--- config.mk ---
export PLATFORM = asap7
export DESIGN_NAME = led_shift_sequencer
export DESIGN_NICKNAME = d
export VERILOG_FILES = /design/src/rtl/led_shift_sequencer.sv
export SDC_FILE = /design/constraint.sdc
export NUM_CORES = 1
export LEC_CHECK = 0
export BUFFER_PORTS_ARGS = -buffer_cell BUFx2_ASAP7_75t_R
export CORE_MARGIN = 1
export CORE_UTILIZATION = 33
export CORNER = TC
export CTS_BUF_LIST = BUFx8_ASAP7_75t_R
export DETAILED_ROUTE_END_ITERATION = 10
export SYNTH_ARGS = -nofsm -noshare
export SYNTH_HDL_FRONTEND = slang
export SYNTH_SLANG_ARGS = --single-unit
--- constraint.sdc ---
# times in ps, capacitances in fF
create_clock -name clk -period 465 [get_ports clk]
set_input_delay 46.5 -clock clk [delete_from_list [all_inputs] [get_ports clk]]
set_output_delay 46.5 -clock clk [all_outputs]
set_load 2 [all_outputs]
--- src/rtl/led_shift_sequencer.sv ---
// led_shift_sequencer
//
// Sequences serial transfers into LED driver shift registers. A burst is
// requested with i_start/i_len. Each word is then taken over a valid/ready
// handshake and shifted out MSB-first. The serial clock is divided from clk
// by DIV. After the last word, one latch strobe DIV cycles wide is issued,
// followed by a single-cycle done pulse.
//
// Every output is registered. Each is decoded from the next-state values so
// that it lines up with the state it describes and never glitches.
//
// Ports:
//   clk      in   system clock, rising edge
//   rst      in   synchronous active-high reset
//   i_start  in   burst request, honoured only when idle
//   i_len    in   words in the burst (0 = request ignored)
//   i_data   in   word to shift
//   i_valid  in   i_data is valid
//   o_ready  out  word accepted when i_valid & o_ready
//   o_sclk   out  divided serial clock, idles low
//   o_sdata  out  serial data, MSB first, 0 outside shifting
//   o_latch  out  driver latch strobe, DIV cycles at burst end
//   o_busy   out  burst in progress
//   o_done   out  one-cycle pulse at burst end
module led_shift_sequencer #(
  parameter int DIV   = 10,
  parameter int WIDTH = 16,
  parameter int LEN_W = 8
) (
  input  logic             clk,
  input  logic             rst,
  input  logic             i_start,
  input  logic [LEN_W-1:0] i_len,
  input  logic [WIDTH-1:0] i_data,
  input  logic             i_valid,
  output logic             o_ready,
  output logic             o_sclk,
  output logic             o_sdata,
  output logic             o_latch,
  output logic             o_busy,
  output logic             o_done
);

  localparam int PH_W  = (DIV > 1) ? $clog2(DIV) : 1;
  localparam int BIT_W = (WIDTH > 1) ? $clog2(WIDTH) : 1;

  localparam logic [PH_W-1:0]  PH_LAST  = PH_W'(DIV - 1);
  localparam logic [PH_W-1:0]  PH_HALF  = PH_W'(DIV / 2);
  localparam logic [BIT_W-1:0] BIT_LAST = BIT_W'(WIDTH - 1);

  typedef enum logic [1:0] {
    IDLE,
    WAIT_WORD,
    SHIFT,
    LATCH
  } state_t;

  state_t             state_q, state_d;
  logic [PH_W-1:0]    phase_q, phase_d;   // in LATCH this counts strobe cycles
  logic [BIT_W-1:0]   bit_q, bit_d;
  logic [LEN_W-1:0]   words_q, words_d;
  logic [WIDTH-1:0]   shreg_q, shreg_d;
  logic               done_d;

  // Next-state and datapath updates.
  always_comb begin
    // NOTE: every signal gets a default before the case, so no path leaves one unassigned and no latch is inferred.
    state_d = state_q;
    phase_d = phase_q;
    bit_d   = bit_q;
    words_d = words_q;
    shreg_d = shreg_q;
    done_d  = 1'b0;

    unique case (state_q)
      IDLE: begin
        if (i_start && (i_len != '0)) begin
          words_d = i_len;
          state_d = WAIT_WORD;
        end
      end

      WAIT_WORD: begin
        if (i_valid) begin
          shreg_d = i_data;
          phase_d = '0;
          bit_d   = '0;
          state_d = SHIFT;
        end
      end

      SHIFT: begin
        if (phase_q == PH_LAST) begin
          // The phase wrap is the sclk falling boundary. Data only moves
          // here, so it stays stable across each rising edge.
          phase_d = '0;
          if (bit_q != BIT_LAST) begin
            shreg_d = shreg_q << 1;
            bit_d   = bit_q + 1'b1;
          end else begin
            words_d = words_q - 1'b1;
            state_d = (words_q == LEN_W'(1)) ? LATCH : WAIT_WORD;
          end
        end else begin
          phase_d = phase_q + 1'b1;
        end
      end

      LATCH: begin
        if (phase_q == PH_LAST) begin
          phase_d = '0;
          state_d = IDLE;
          done_d  = 1'b1;
        end else begin
          phase_d = phase_q + 1'b1;
        end
      end

      default: state_d = IDLE;
    endcase
  end

  // State and registered outputs.
  always_ff @(posedge clk) begin
    // NOTE: sequential state uses non-blocking assignments, so all registers update together from pre-edge values.
    if (rst) begin
      state_q <= IDLE;
      phase_q <= '0;
      bit_q   <= '0;
      words_q <= '0;
      shreg_q <= '0;
      o_ready <= 1'b0;
      o_sclk  <= 1'b0;
      o_sdata <= 1'b0;
      o_latch <= 1'b0;
      o_busy  <= 1'b0;
      o_done  <= 1'b0;
    end else begin
      state_q <= state_d;
      phase_q <= phase_d;
      bit_q   <= bit_d;
      words_q <= words_d;
      shreg_q <= shreg_d;
      o_ready <= (state_d == WAIT_WORD);
      o_sclk  <= (state_d == SHIFT) && (phase_d >= PH_HALF);
      o_sdata <= (state_d == SHIFT) && shreg_d[WIDTH-1];
      o_latch <= (state_d == LATCH);
      o_busy  <= (state_d != IDLE);
      o_done  <= done_d;
    end
  end

endmodule
* Word level (Yosys, flattened, before mapping) *
Index checks and enable logic that the tools add are counted.

storage, ports and cells
  bits in registers = 40
  logic and storage cells = 66

cells by class
  bitwise operators = 1
  equality and inequality tests = 14
  reduce and logical (&&, ||, !) cells = 12
  order comparisons = 1
  multiplexer cells = 23
  add/subtract/negate cells = 3

operator list
  cell                   count
  $mux W16               3
  $pmux W16 S2           1
  $mux W8                3
  $mux W4                5
  $pmux W4 S2            2
  $pmux W8 S2            1
  $mux W2                6
  $ne A2 B2 Y1 const B   5
  $add A4 B1 Y4 const B  2
  $eq A2 B2 Y1 const B   4
  $eq A8 B1 Y1 const B   1
  $pmux W2 S4            1
  $reduce_and A4 Y1      2
  $reduce_bool A8 Y1     1
  $sub A8 B1 Y8 const B  1
  $reduce_bool A2 Y1     3
  $eq A2 B1 Y1 const B   2
  $eq A4 B4 Y1 const B   1
  $ge A4 B3 Y1 const B   1
  $ne A4 B4 Y1 const B   1
  $reduce_or A2 Y1       2
  $logic_and A1 B1 Y1    3
  $logic_not A2 Y1       1
  $mux W1                1
  $not A1 Y1             1

* Longest topological paths before layout *
Gate-level depths: netlist of run 1.

  word-level depth = 7
  mapped depth = 9

* Worst setup path before layout of run 1 *
Ideal clock, no wire load.

  path kind = reg2reg
  start point = reg bit_q[0]
  end point = reg shreg_q[4]
  path slack = 176.9 ps
  data arrival time = 267.4 ps
  clock period less this slack = 288.1 ps
  path buffers = 4
  stages on the path, launching flop included = 10
  cells stage by stage = DFFHQNx1 > BUFx6f > OR4x1 > AND5x1 > BUFx6f > OR2x2 > BUFx6f > BUFx12f > OA21x2 > NOR2x2

on the way
  word-level cells in the longest chain between the ends = 3

RTL lines
  element                             RTL line  source
  from (decl)                         60        logic [BIT_W-1:0] bit_q, bit_d;
  from (signal assigned)              141       bit_q <= bit_d;
  $ne A4 B4 Y1                        97        if (bit_q != BIT_LAST) begin
  $ne A2 B2 Y1 (no source line)       --
  $reduce_and A4 Y1 (no source line)  --
  to (signal assigned)                143       shreg_q <= shreg_d;
  to (decl)                           62        logic [WIDTH-1:0] shreg_q, shreg_d;

No other way between the ends.
A chain may end at the register's enable or synchronous reset.

* Worst setup path in the final report of run 1 *
  start point = reg state_q[1]
  end point = reg bit_q[1]

on the way
  word-level cells in the longest chain between the ends = 3

RTL lines
  element                                                              RTL line  source
  from (decl)                                                          58        state_t state_q, state_d;
  from (signal assigned)                                               139       state_q <= state_d;
  $eq A2 B2 Y1 or $eq A2 B1 Y1 (tied branches)                         75        unique case (state_q)
  $ne A2 B2 Y1 (no source line) or $reduce_bool A2 Y1 (tied branches)  --
  $reduce_and A4 Y1 (no source line)                                   --

Parallel ways exist; a longest one is shown, timed or not.

==> impl_metrics.csv, run 1 <==
group,metric,value,unit
outcome,status,"finished clean",
cts,cts_buffers,5,
detailed_routing,vias,2337,
synthesis,ys_ff_latch,40,
floorplanning,die_h,12.0,µm
synthesis,yosysTopAreaCell,"DFFHQNx1",
timing,clock_skew,2.53,ps
cts,postCtsHoldBufs,0,
power_and_ir_drop,p_leak,31.8,nW
detailed_routing,top_layer_used,"M5",
worst_setup_path,arrival,368,ps
detailed_routing,drtPass1Iterations,4,
worst_setup_path,critPathMaxStageDelay,89,ps
global_routing,grt.total_usage,0.0524,
synthesis,synth.avg_cell_area,0.126,µm²
place,io_buffers,33,
final_layout,n_antenna_cell,0,
global_routing,grt_first_pass_wirelength,1020,µm
detailed_routing,wl_m2,260,µm
final_layout,final_common_cell,"DFFHQNx1",
final_layout,finish.utilization,0.384,
timing,setup_viol,0,
cts,cts_root_buf,"BUFx8",
detailed_routing,drc,0,
floorplanning,die_area,144,µm²
timing,fin_crit_sh,0.719,
timing,slew_headroom,0.617,
floorplanning,initial_core_util,0.342,
detailed_routing,m4_length,33,µm
final_layout,finalNetCount,316,
detailed_routing,drt_wl_total,593,µm
timing,fmax,2990,MHz
synthesis,synth_area_leaders,"DFFHQNx1 35%, OA21x2 7.1%, AOI22x1 6.2%, AO21x1 5.0%, INVx1 4.5%",
worst_setup_path,cp_slowest_cell,"DFFHQNx1",
synthesis,syn_nets,291,
global_routing,grt_max_degree,20,
cts,clk_latency,48,ps
timing,tns,0,ps
synthesis,synth_warnings,1,
cts,cts.clk_slew.worst_paths,16,ps
power_and_ir_drop,powerDensity,6490,mW/mm²
timing,slew_viol_final,0,
detailed_routing,m3WireLength,267,µm
detailed_routing,drtAntennaViolNets,0,
synthesis,syn_area,33.0,µm²
final_layout,final_cell_mix,"40 x DFFHQNx1, 35 x INVx1, 33 x BUFx2, 23 x OA21x2, 19 x AO21x1",
worst_setup_path,cp.required,499,ps
worst_setup_path,crit_path_start_kind,"flip-flop",
global_routing,grt_overflow,0,
synthesis,synth_cell_type_count,29,
cts,cts_tree,"done",
detailed_routing,drt_iter0_drc,41,
global_routing,grt_pass1_vias,2306,
synthesis,yosysTopAreaCellShare,0.353,
place,gp_congestion,0.531,
cts,clockBufferDepth,2,
timing,finalHoldViolCount,0,
cts,cts_setup_buffers,0,
floorplanning,core_area,96.6,µm²
worst_setup_path,critPathCaptureType,"flip-flop",
floorplanning,die_w,12.0,µm
final_layout,area_growth,12.4,%
run,cap_violations,0,
final_layout,fillCellCount,489,
synthesis,synth_seq_area_share,0.353,
power_and_ir_drop,ir_drop,1950,µV
place,place_hpwl,425,µm
detailed_routing,viasPerCell,6.47,
worst_setup_path,cp_max_fo,17,
floorplanning,ios,34,
timing,rsz0062_at_grt,"no",
worst_setup_path,path_cells,"INVx1 > NAND2x1 > BUFx3 > OR3x1 > OR5x1 > AOI21x1",
cts,clock_sinks,40,
cts,cts_resized,0,
worst_setup_path,critPathKind,"reg2reg",
cts,htreeDepth,2,
detailed_routing,wl_per_cell,1.64,µm
final_layout,drive_above_1_share,0.332,
timing,tightest_slew,123,ps
worst_hold_path,hold_class,"in2reg",
timing,period_minus_slack,334,ps
synthesis,synthCells,263,
floorplanning,rows,36,
==> sequential cells by signal, summed over array words and instances, names as in the netlist <==
register and cells:
o_sclk 1, shreg_q 16, o_sdata 1, o_latch 1, state_q 2, words_q 8, bit_q 4, o_ready 1
o_busy 1, phase_q 4, o_done 1
==> cells by family (layout without fill, tap and decap cells) <==
logic type,after synthesis,after routing,synth area share
buf+inv,53,79,0.100
simple gates,87,87,0.257
xor+xnor,2,2,0.00971
compound gates,81,81,0.279
flops,40,40,0.353
==> synth_stat cells <==
| library cell | instances |
|---|---|
| AND4x1 | 4 |
| OAI22x1 | 1 |
| AND3x1 | 14 |
| AND5x1 | 2 |
| BUFx2 | 13 |
| OR4x1 | 5 |
| OR3x1 | 9 |
| BUFx12f | 1 |
| BUFx6f | 3 |
| AOI211x1 | 3 |
| OA21x2 | 23 |
| INVx1 | 34 |
| AOI21x1 | 5 |
| XOR2x2 | 2 |
| AND2x2 | 9 |
| OAI21x1 | 5 |
| NAND2x1 | 13 |
| AO21x1 | 19 |
| NOR2x1 | 16 |
| AO32x1 | 5 |
| OA211x2 | 4 |
| BUFx3 | 2 |
| OR2x2 | 3 |
| NOR3x1 | 2 |
| OR5x1 | 1 |
| DFFHQNx1 | 40 |
| AOI22x1 | 14 |
| NOR2x2 | 9 |
| OA22x2 | 2 |
==> per-layer routing <==
metal  up-vias  global-route usage
M1         952                   -
M2        1256               0.120
M3         103               0.101
M4          26              0.0136
M5           0              0.0227
M6           0                   0
M7           -                   0
==> area by class of cell <==
type / instances / area (µm²) / area share
multi-input cells: 170 / 18.1 / 0.486
flip-flops and latches: 40 / 11.7 / 0.314
repair buffers: 37 / 2.76 / 0.0743
well taps: 72 / 2.10 / 0.0566
inverters: 34 / 1.49 / 0.0401
clock buffers: 5 / 0.875 / 0.0236
clock inverters: 3 / 0.175 / 0.00472
==> final timing paths <==
| check | to | start | cells past startpoint | slack [ps] |
|---|---|---|---|---|
| min | words_q[3] | i_len[3] | 3 | 23 |
| max | bit_q[1] | state_q[1] | 6 | 131 |
| max reg2reg | bit_q[1] | state_q[1] | 6 | 131 |
| min reg2reg | bit_q[2] | bit_q[2] | 1 | 66 |
==> where the power goes <==
group / switching, W / internal, W
Sequential: 0.00000594 / 0.000110
Combinational: 0.0000262 / 0.0000238
Clock: 0.0000358 / 0.0000385
==> through the flow <==
stage	power, W	area (µm²)	cells	hold slack, ps	worst slack [ps]
floorplan	0.000162	33.0	263	47.1	177
global placement	0.000170	36.1	353	65.3	141
detailed placement	0.000170	36.1	353	65.2	135
CTS	0.000242	37.1	361	22.8	133
global route	0.000248	37.1	361	24.2	117
finish	0.000241	37.1	361	23.2	131
==> critical path: cells and delay by family, from the launching register on <==
| family | cells | cell delay, ps |
|---|---|---|
| simple gates | 3 | 112 |
| flops | 1 | 89 |
| buf+inv | 2 | 103 |
| compound gates | 1 | 13 |
Note: power is estimated with default switching activity, not from simulation.
==> run 2, diff against run 1 <==
- clock period: 465 -> 340 ps (I/O delays scaled with it)
==> impl_metrics.csv, run 2 (synthesis gave the netlist of run 1 again) <==
group,metric,value,unit
worst_setup_path,crit_path_start_kind,"flip-flop",
worst_setup_path,critPathCaptureType,"flip-flop",
timing,tightest_slew,155,ps
floorplanning,core_area,96.6,µm²
timing,rsz0062_at_grt,"no",
worst_setup_path,rrSetupSlack,52,ps
detailed_routing,drt_wl_total,577,µm
final_layout,drive_above_1_share,0.340,
detailed_routing,drtPass1Iterations,4,
worst_hold_path,hold_class,"in2reg",
final_layout,area_growth,13.6,%
place,gp_congestion,0.525,
cts,cts_setup_buffers,0,
cts,clock_sinks,40,
detailed_routing,drtAntennaViolNets,0,
worst_setup_path,critPathKind,"reg2reg",
cts,cts_tree,"done",
place,io_buffers,33,
detailed_routing,drc,0,
final_layout,final_cell_mix,"40 x DFFHQNx1, 34 x INVx1, 33 x BUFx2, 23 x OA21x2, 19 x AO21x1",
power_and_ir_drop,p_leak,32.6,nW
place,place_hpwl,416,µm
floorplanning,die_w,12.0,µm
cts,cts_buffers,5,
final_layout,final_area,37.5,µm²
timing,clock_skew,2.29,ps
detailed_routing,wl_per_cell,1.59,µm
cts,cts_root_buf,"BUFx8",
outcome,status,"finished clean",
worst_setup_path,cp.required,370,ps
global_routing,grt_max_degree,31,
worst_setup_path,path_cells,"INVx1 > NAND2x1 > OAI22x1 > OA211x2 > AOI211x1",
floorplanning,rows,36,
global_routing,grt.total_usage,0.0505,
cts,htreeDepth,2,
final_layout,finalNetCount,318,
timing,slew_headroom,0.516,
floorplanning,ios,34,
timing,period_minus_slack,288,ps
cts,clk_latency,48,ps
timing,fmax,3470,MHz
final_layout,top_regs,"shreg_q x16, words_q x8",
power_and_ir_drop,ir_drop,2510,µV
worst_setup_path,critPathMaxStageDelay,63,ps
place,placed_area,36.2,µm²
timing,fin_crit_sh,0.848,
timing,slew_viol_final,0,
final_layout,regMostFlops,"shreg_q",
cts,cts_resized,0,
final_layout,final_common_cell,"DFFHQNx1",
cts,cts.clk_slew.worst_paths,16,ps
cts,postCtsHoldBufs,0,
global_routing,grt_first_pass_wirelength,983,µm
floorplanning,die_area,144,µm²
timing,tns,0,ps
floorplanning,die_h,12.0,µm
run,cap_violations,0,
global_routing,grt_pass1_vias,2208,
worst_setup_path,cp_max_fo,12,
global_routing,grt_overflow,0,
final_layout,n_antenna_cell,0,
floorplanning,initial_core_util,0.342,
timing,setup_viol,0,
detailed_routing,viasPerCell,6.31,
cts,clockBufferDepth,2,
timing,finalHoldViolCount,0,
power_and_ir_drop,power,0.000347,W
power_and_ir_drop,powerDensity,9260,mW/mm²
detailed_routing,drt_iter0_drc,36,
worst_setup_path,cp_slowest_cell,"OA211x2",
detailed_routing,vias,2290,
final_layout,largest_reg_flops,16,
worst_setup_path,arrival,319,ps
run 2: final timing paths:
check / start / to / cells past startpoint
max: state_q[1] / words_q[4] / 5
min: i_len[3] / words_q[3] / 3
min reg2reg: bit_q[2] / bit_q[2] / 1
max reg2reg: state_q[1] / words_q[4] / 5
run 2: critical path, delay by kind of cell, from the launching register on:
family	cells	cell delay, ps
buffers and inverters	1	38
and+or+nand+nor	1	44
DFF	1	56
AOI/OAI and AO/OA	3	131
run 2: report_power, final:
group	switching [W]	internal (W)
registers	0.00000720	0.000151
clock network	0.0000487	0.0000709
logic	0.0000367	0.0000328
run 2: through the flow:
step / std cells / hold slack (ps) / setup WS [ps] / util
global placement: 355 / 62.8 / 58.0 / 0.375
CTS: 363 / 9.22 / 54.7 / 0.389
floorplan: 263 / 34.6 / 51.9 / -
detailed placement: 355 / 62.4 / 55.7 / 0.375
finish: 363 / 9.70 / 51.8 / 0.389
global route: 363 / 9.88 / 41.0 / 0.389
run 2: final cells by class:
cell class                 count  area [µm²]
fill                         501        59.0
inverter                      34        1.49
tap                           72        2.10
sequential                    40        11.7
clock buffer                   7        1.22
multi-input combinational    170        18.1
clock inverter                 1      0.0729
timing repair buffer          39        2.93
run 2: layer usage:
metal	vias up	wire length [µm]	global-route usage
M1	956	-	-
M2	1219	252	0.120
M3	92	263	0.0935
M4	23	34	0.0136
M5	0	27	0.0213
M6	0	0	0
M7	-	0	0
==> run 3, diff against run 2 <==
- clock period: 340 -> 270 ps (I/O delays scaled with it)
==> impl_metrics.csv, run 3 (synthesis gave the netlist of run 1 again) <==
group,metric,value,unit
worst_setup_path,r2r_cells,6,
global_routing,globalRoutem2Util,0.127,
worst_setup_path,cp_slowest_cell,"DFFHQNx1",
cts,cts_buffers,5,
worst_hold_path,hp-start,"i_len[3]",
global_routing,grt_busiest_layer,"M2",
final_layout,drive_above_1_share,0.370,
final_layout,top_regs,"shreg_q x16, words_q x8",
timing,fin_ws,19.8,ps
floorplanning,initial_core_util,0.342,
place,gp_congestion,0.528,
worst_setup_path,cpLargestDelayFamily,"compound AO/OA/AOI/OAI gates",
detailed_routing,wl_per_cell,1.64,µm
worst_setup_path,critPathKind,"reg2reg",
timing,slew_headroom,0.531,
worst_setup_path,critPathCaptureType,"flip-flop",
cts,clk_latency,48,ps
final_layout,fillCellCount,497,
detailed_routing,vias,2333,
final_layout,final_area,38.7,µm²
floorplanning,rows,36,
cts,cts_resized,0,
cts,cts_tree,"done",
cts,cts_root_buf,"BUFx8",
final_layout,final_cell_mix,"40 x DFFHQNx1, 34 x INVx1, 33 x BUFx2, 23 x OA21x2, 19 x AO21x1",
timing,period_minus_slack,250,ps
timing,setup_viol,0,
global_routing,m4_usage,0.0176,
worst_setup_path,crit-reg2reg-launch,"state_q[1]",
final_layout,n_antenna_cell,0,
cts,clockBufferDepth,2,
global_routing,grt_pass1_vias,2267,
timing,fin_crit_sh,0.927,
worst_hold_path,min_path_cells,3,
timing,clock_skew,2.26,ps
cts,cts_setup_buffers,0,
worst_setup_path,arrival,281,ps
place,io_buffers,33,
final_layout,regMostFlops,"shreg_q",
final_layout,finalNetCount,332,
timing,slew_viol_final,0,
global_routing,grt_overflow,0,
timing,rsz0062_at_grt,"no",
detailed_routing,drt_wl_total,617,µm
cts,cts.clk_slew.worst_paths,17,ps
timing,tightest_slew,150,ps
floorplanning,core_area,96.6,µm²
power_and_ir_drop,powerDensity,11000,mW/mm²
outcome,status,"finished clean",
run,cap_violations,0,
floorplanning,ios,34,
global_routing,grt_first_pass_wirelength,1020,µm
worst_setup_path,cp.required,301,ps
floorplanning,die_h,12.0,µm
worst_hold_path,hold-path-endpoint,"words_q[3]",
timing,finalHoldViolCount,0,
final_layout,final_common_cell,"DFFHQNx1",
final_layout,finish.utilization,0.400,
power_and_ir_drop,power,0.000425,W
worst_setup_path,critPathMaxStageDelay,55,ps
timing,fmax,4000,MHz
cts,htreeDepth,2,
place,placed_area,37.6,µm²
power_and_ir_drop,ir_drop,2880,µV
cts,clock_sinks,40,
final_layout,area_growth,17.1,%
detailed_routing,viasPerCell,6.19,
timing,whs,2.49,ps
global_routing,grt.total_usage,0.0528,
place,pre_cts_ws,19.1,ps
detailed_routing,drt_iter0_drc,70,
global_routing,grt_max_degree,31,
global_routing,grt_use_m3,0.0960,
detailed_routing,drc,0,
worst_hold_path,hold_class,"in2reg",
worst_setup_path,r2r-end,"words_q[4]",
detailed_routing,drtPass1Iterations,2,
power_and_ir_drop,p_leak,35.1,nW
worst_setup_path,rrSetupSlack,20,ps
cts,postCtsHoldBufs,0,
final_layout,largest_reg_flops,16,
detailed_routing,drtAntennaViolNets,0,
worst_setup_path,critical_path_buf_inv_count,2,
worst_setup_path,path_cells,"INVx1 > NAND2x1 > OAI22x1 > BUFx3 > OA211x2 > AOI211x1",
floorplanning,die_w,12.0,µm
floorplanning,die_area,144,µm²
place,place_hpwl,456,µm
worst_setup_path,cp_max_fo,11,
worst_setup_path,crit_path_start_kind,"flip-flop",
==> run 3: cell count changes in the layout (fill, tap and decap cells not counted) <==
cell,previous run,this run
INVx2,0,1
BUFx6f,0,2
INVx4,0,1
BUFx8,7,5
BUFx3,6,18
==> run 3: worst max-delay path by stage <==
stage	slack, ps	end	depth (start not counted)	from
CTS	21	words_q[4]	6	state_q[1]
global placement	19	o_sclk	5	words_q[5]
global route	10	words_q[4]	6	state_q[1]
floorplan	-11	shreg_q[4]	9	bit_q[0]
detailed placement	19	o_sclk	5	words_q[5]
finish	20	words_q[4]	6	state_q[1]
==> run 3: through the flow <==
stage | std cells | setup TNS (ps)
4_1_cts | 377 | 0
3_3_place_gp | 369 | 0
5_1_grt | 377 | 0
3_5_place_dp | 369 | 0
6_report | 377 | 0
2_1_floorplan | 263 | -110
==> run 3: layout make-up <==
type	count	area [µm²]	share of cell area
repair buffers	53	4.27	0.110
clock buffers	5	0.875	0.0226
clock inverters	3	0.219	0.00566
inverters	34	1.49	0.0385
flip-flops and latches	40	11.7	0.302
well taps	72	2.10	0.0543
multi-input cells	170	18.1	0.467
==> run 3: power breakdown <==
group	leakage (nW)	total [W]	switching [W]	internal, W
clock network	1.42	0.000133	0.0000660	0.0000674
registers	8.87	0.000197	0.00000701	0.000190
logic	24.8	0.0000949	0.0000495	0.0000454
total	35.1	0.000425	0.000123	0.000303
==> run 3: metal layers <==
layer | share of wire | vias up | routed length, µm
M7 | 0 | - | 0
M6 | 0 | 0 | 0
M5 | 0.037 | 0 | 23
M4 | 0.062 | 23 | 38
M3 | 0.43 | 97 | 268
M2 | 0.46 | 1229 | 285
M1 | - | 984 | -
==> run 3: worst register-to-register path, stage delays in order (launching register included) <==
cell      delay (ps)
DFFHQNx1          55
INVx1             28
NAND2x1           35
OAI22x1           21
BUFx3             33
OA211x2           47
AOI211x1          15
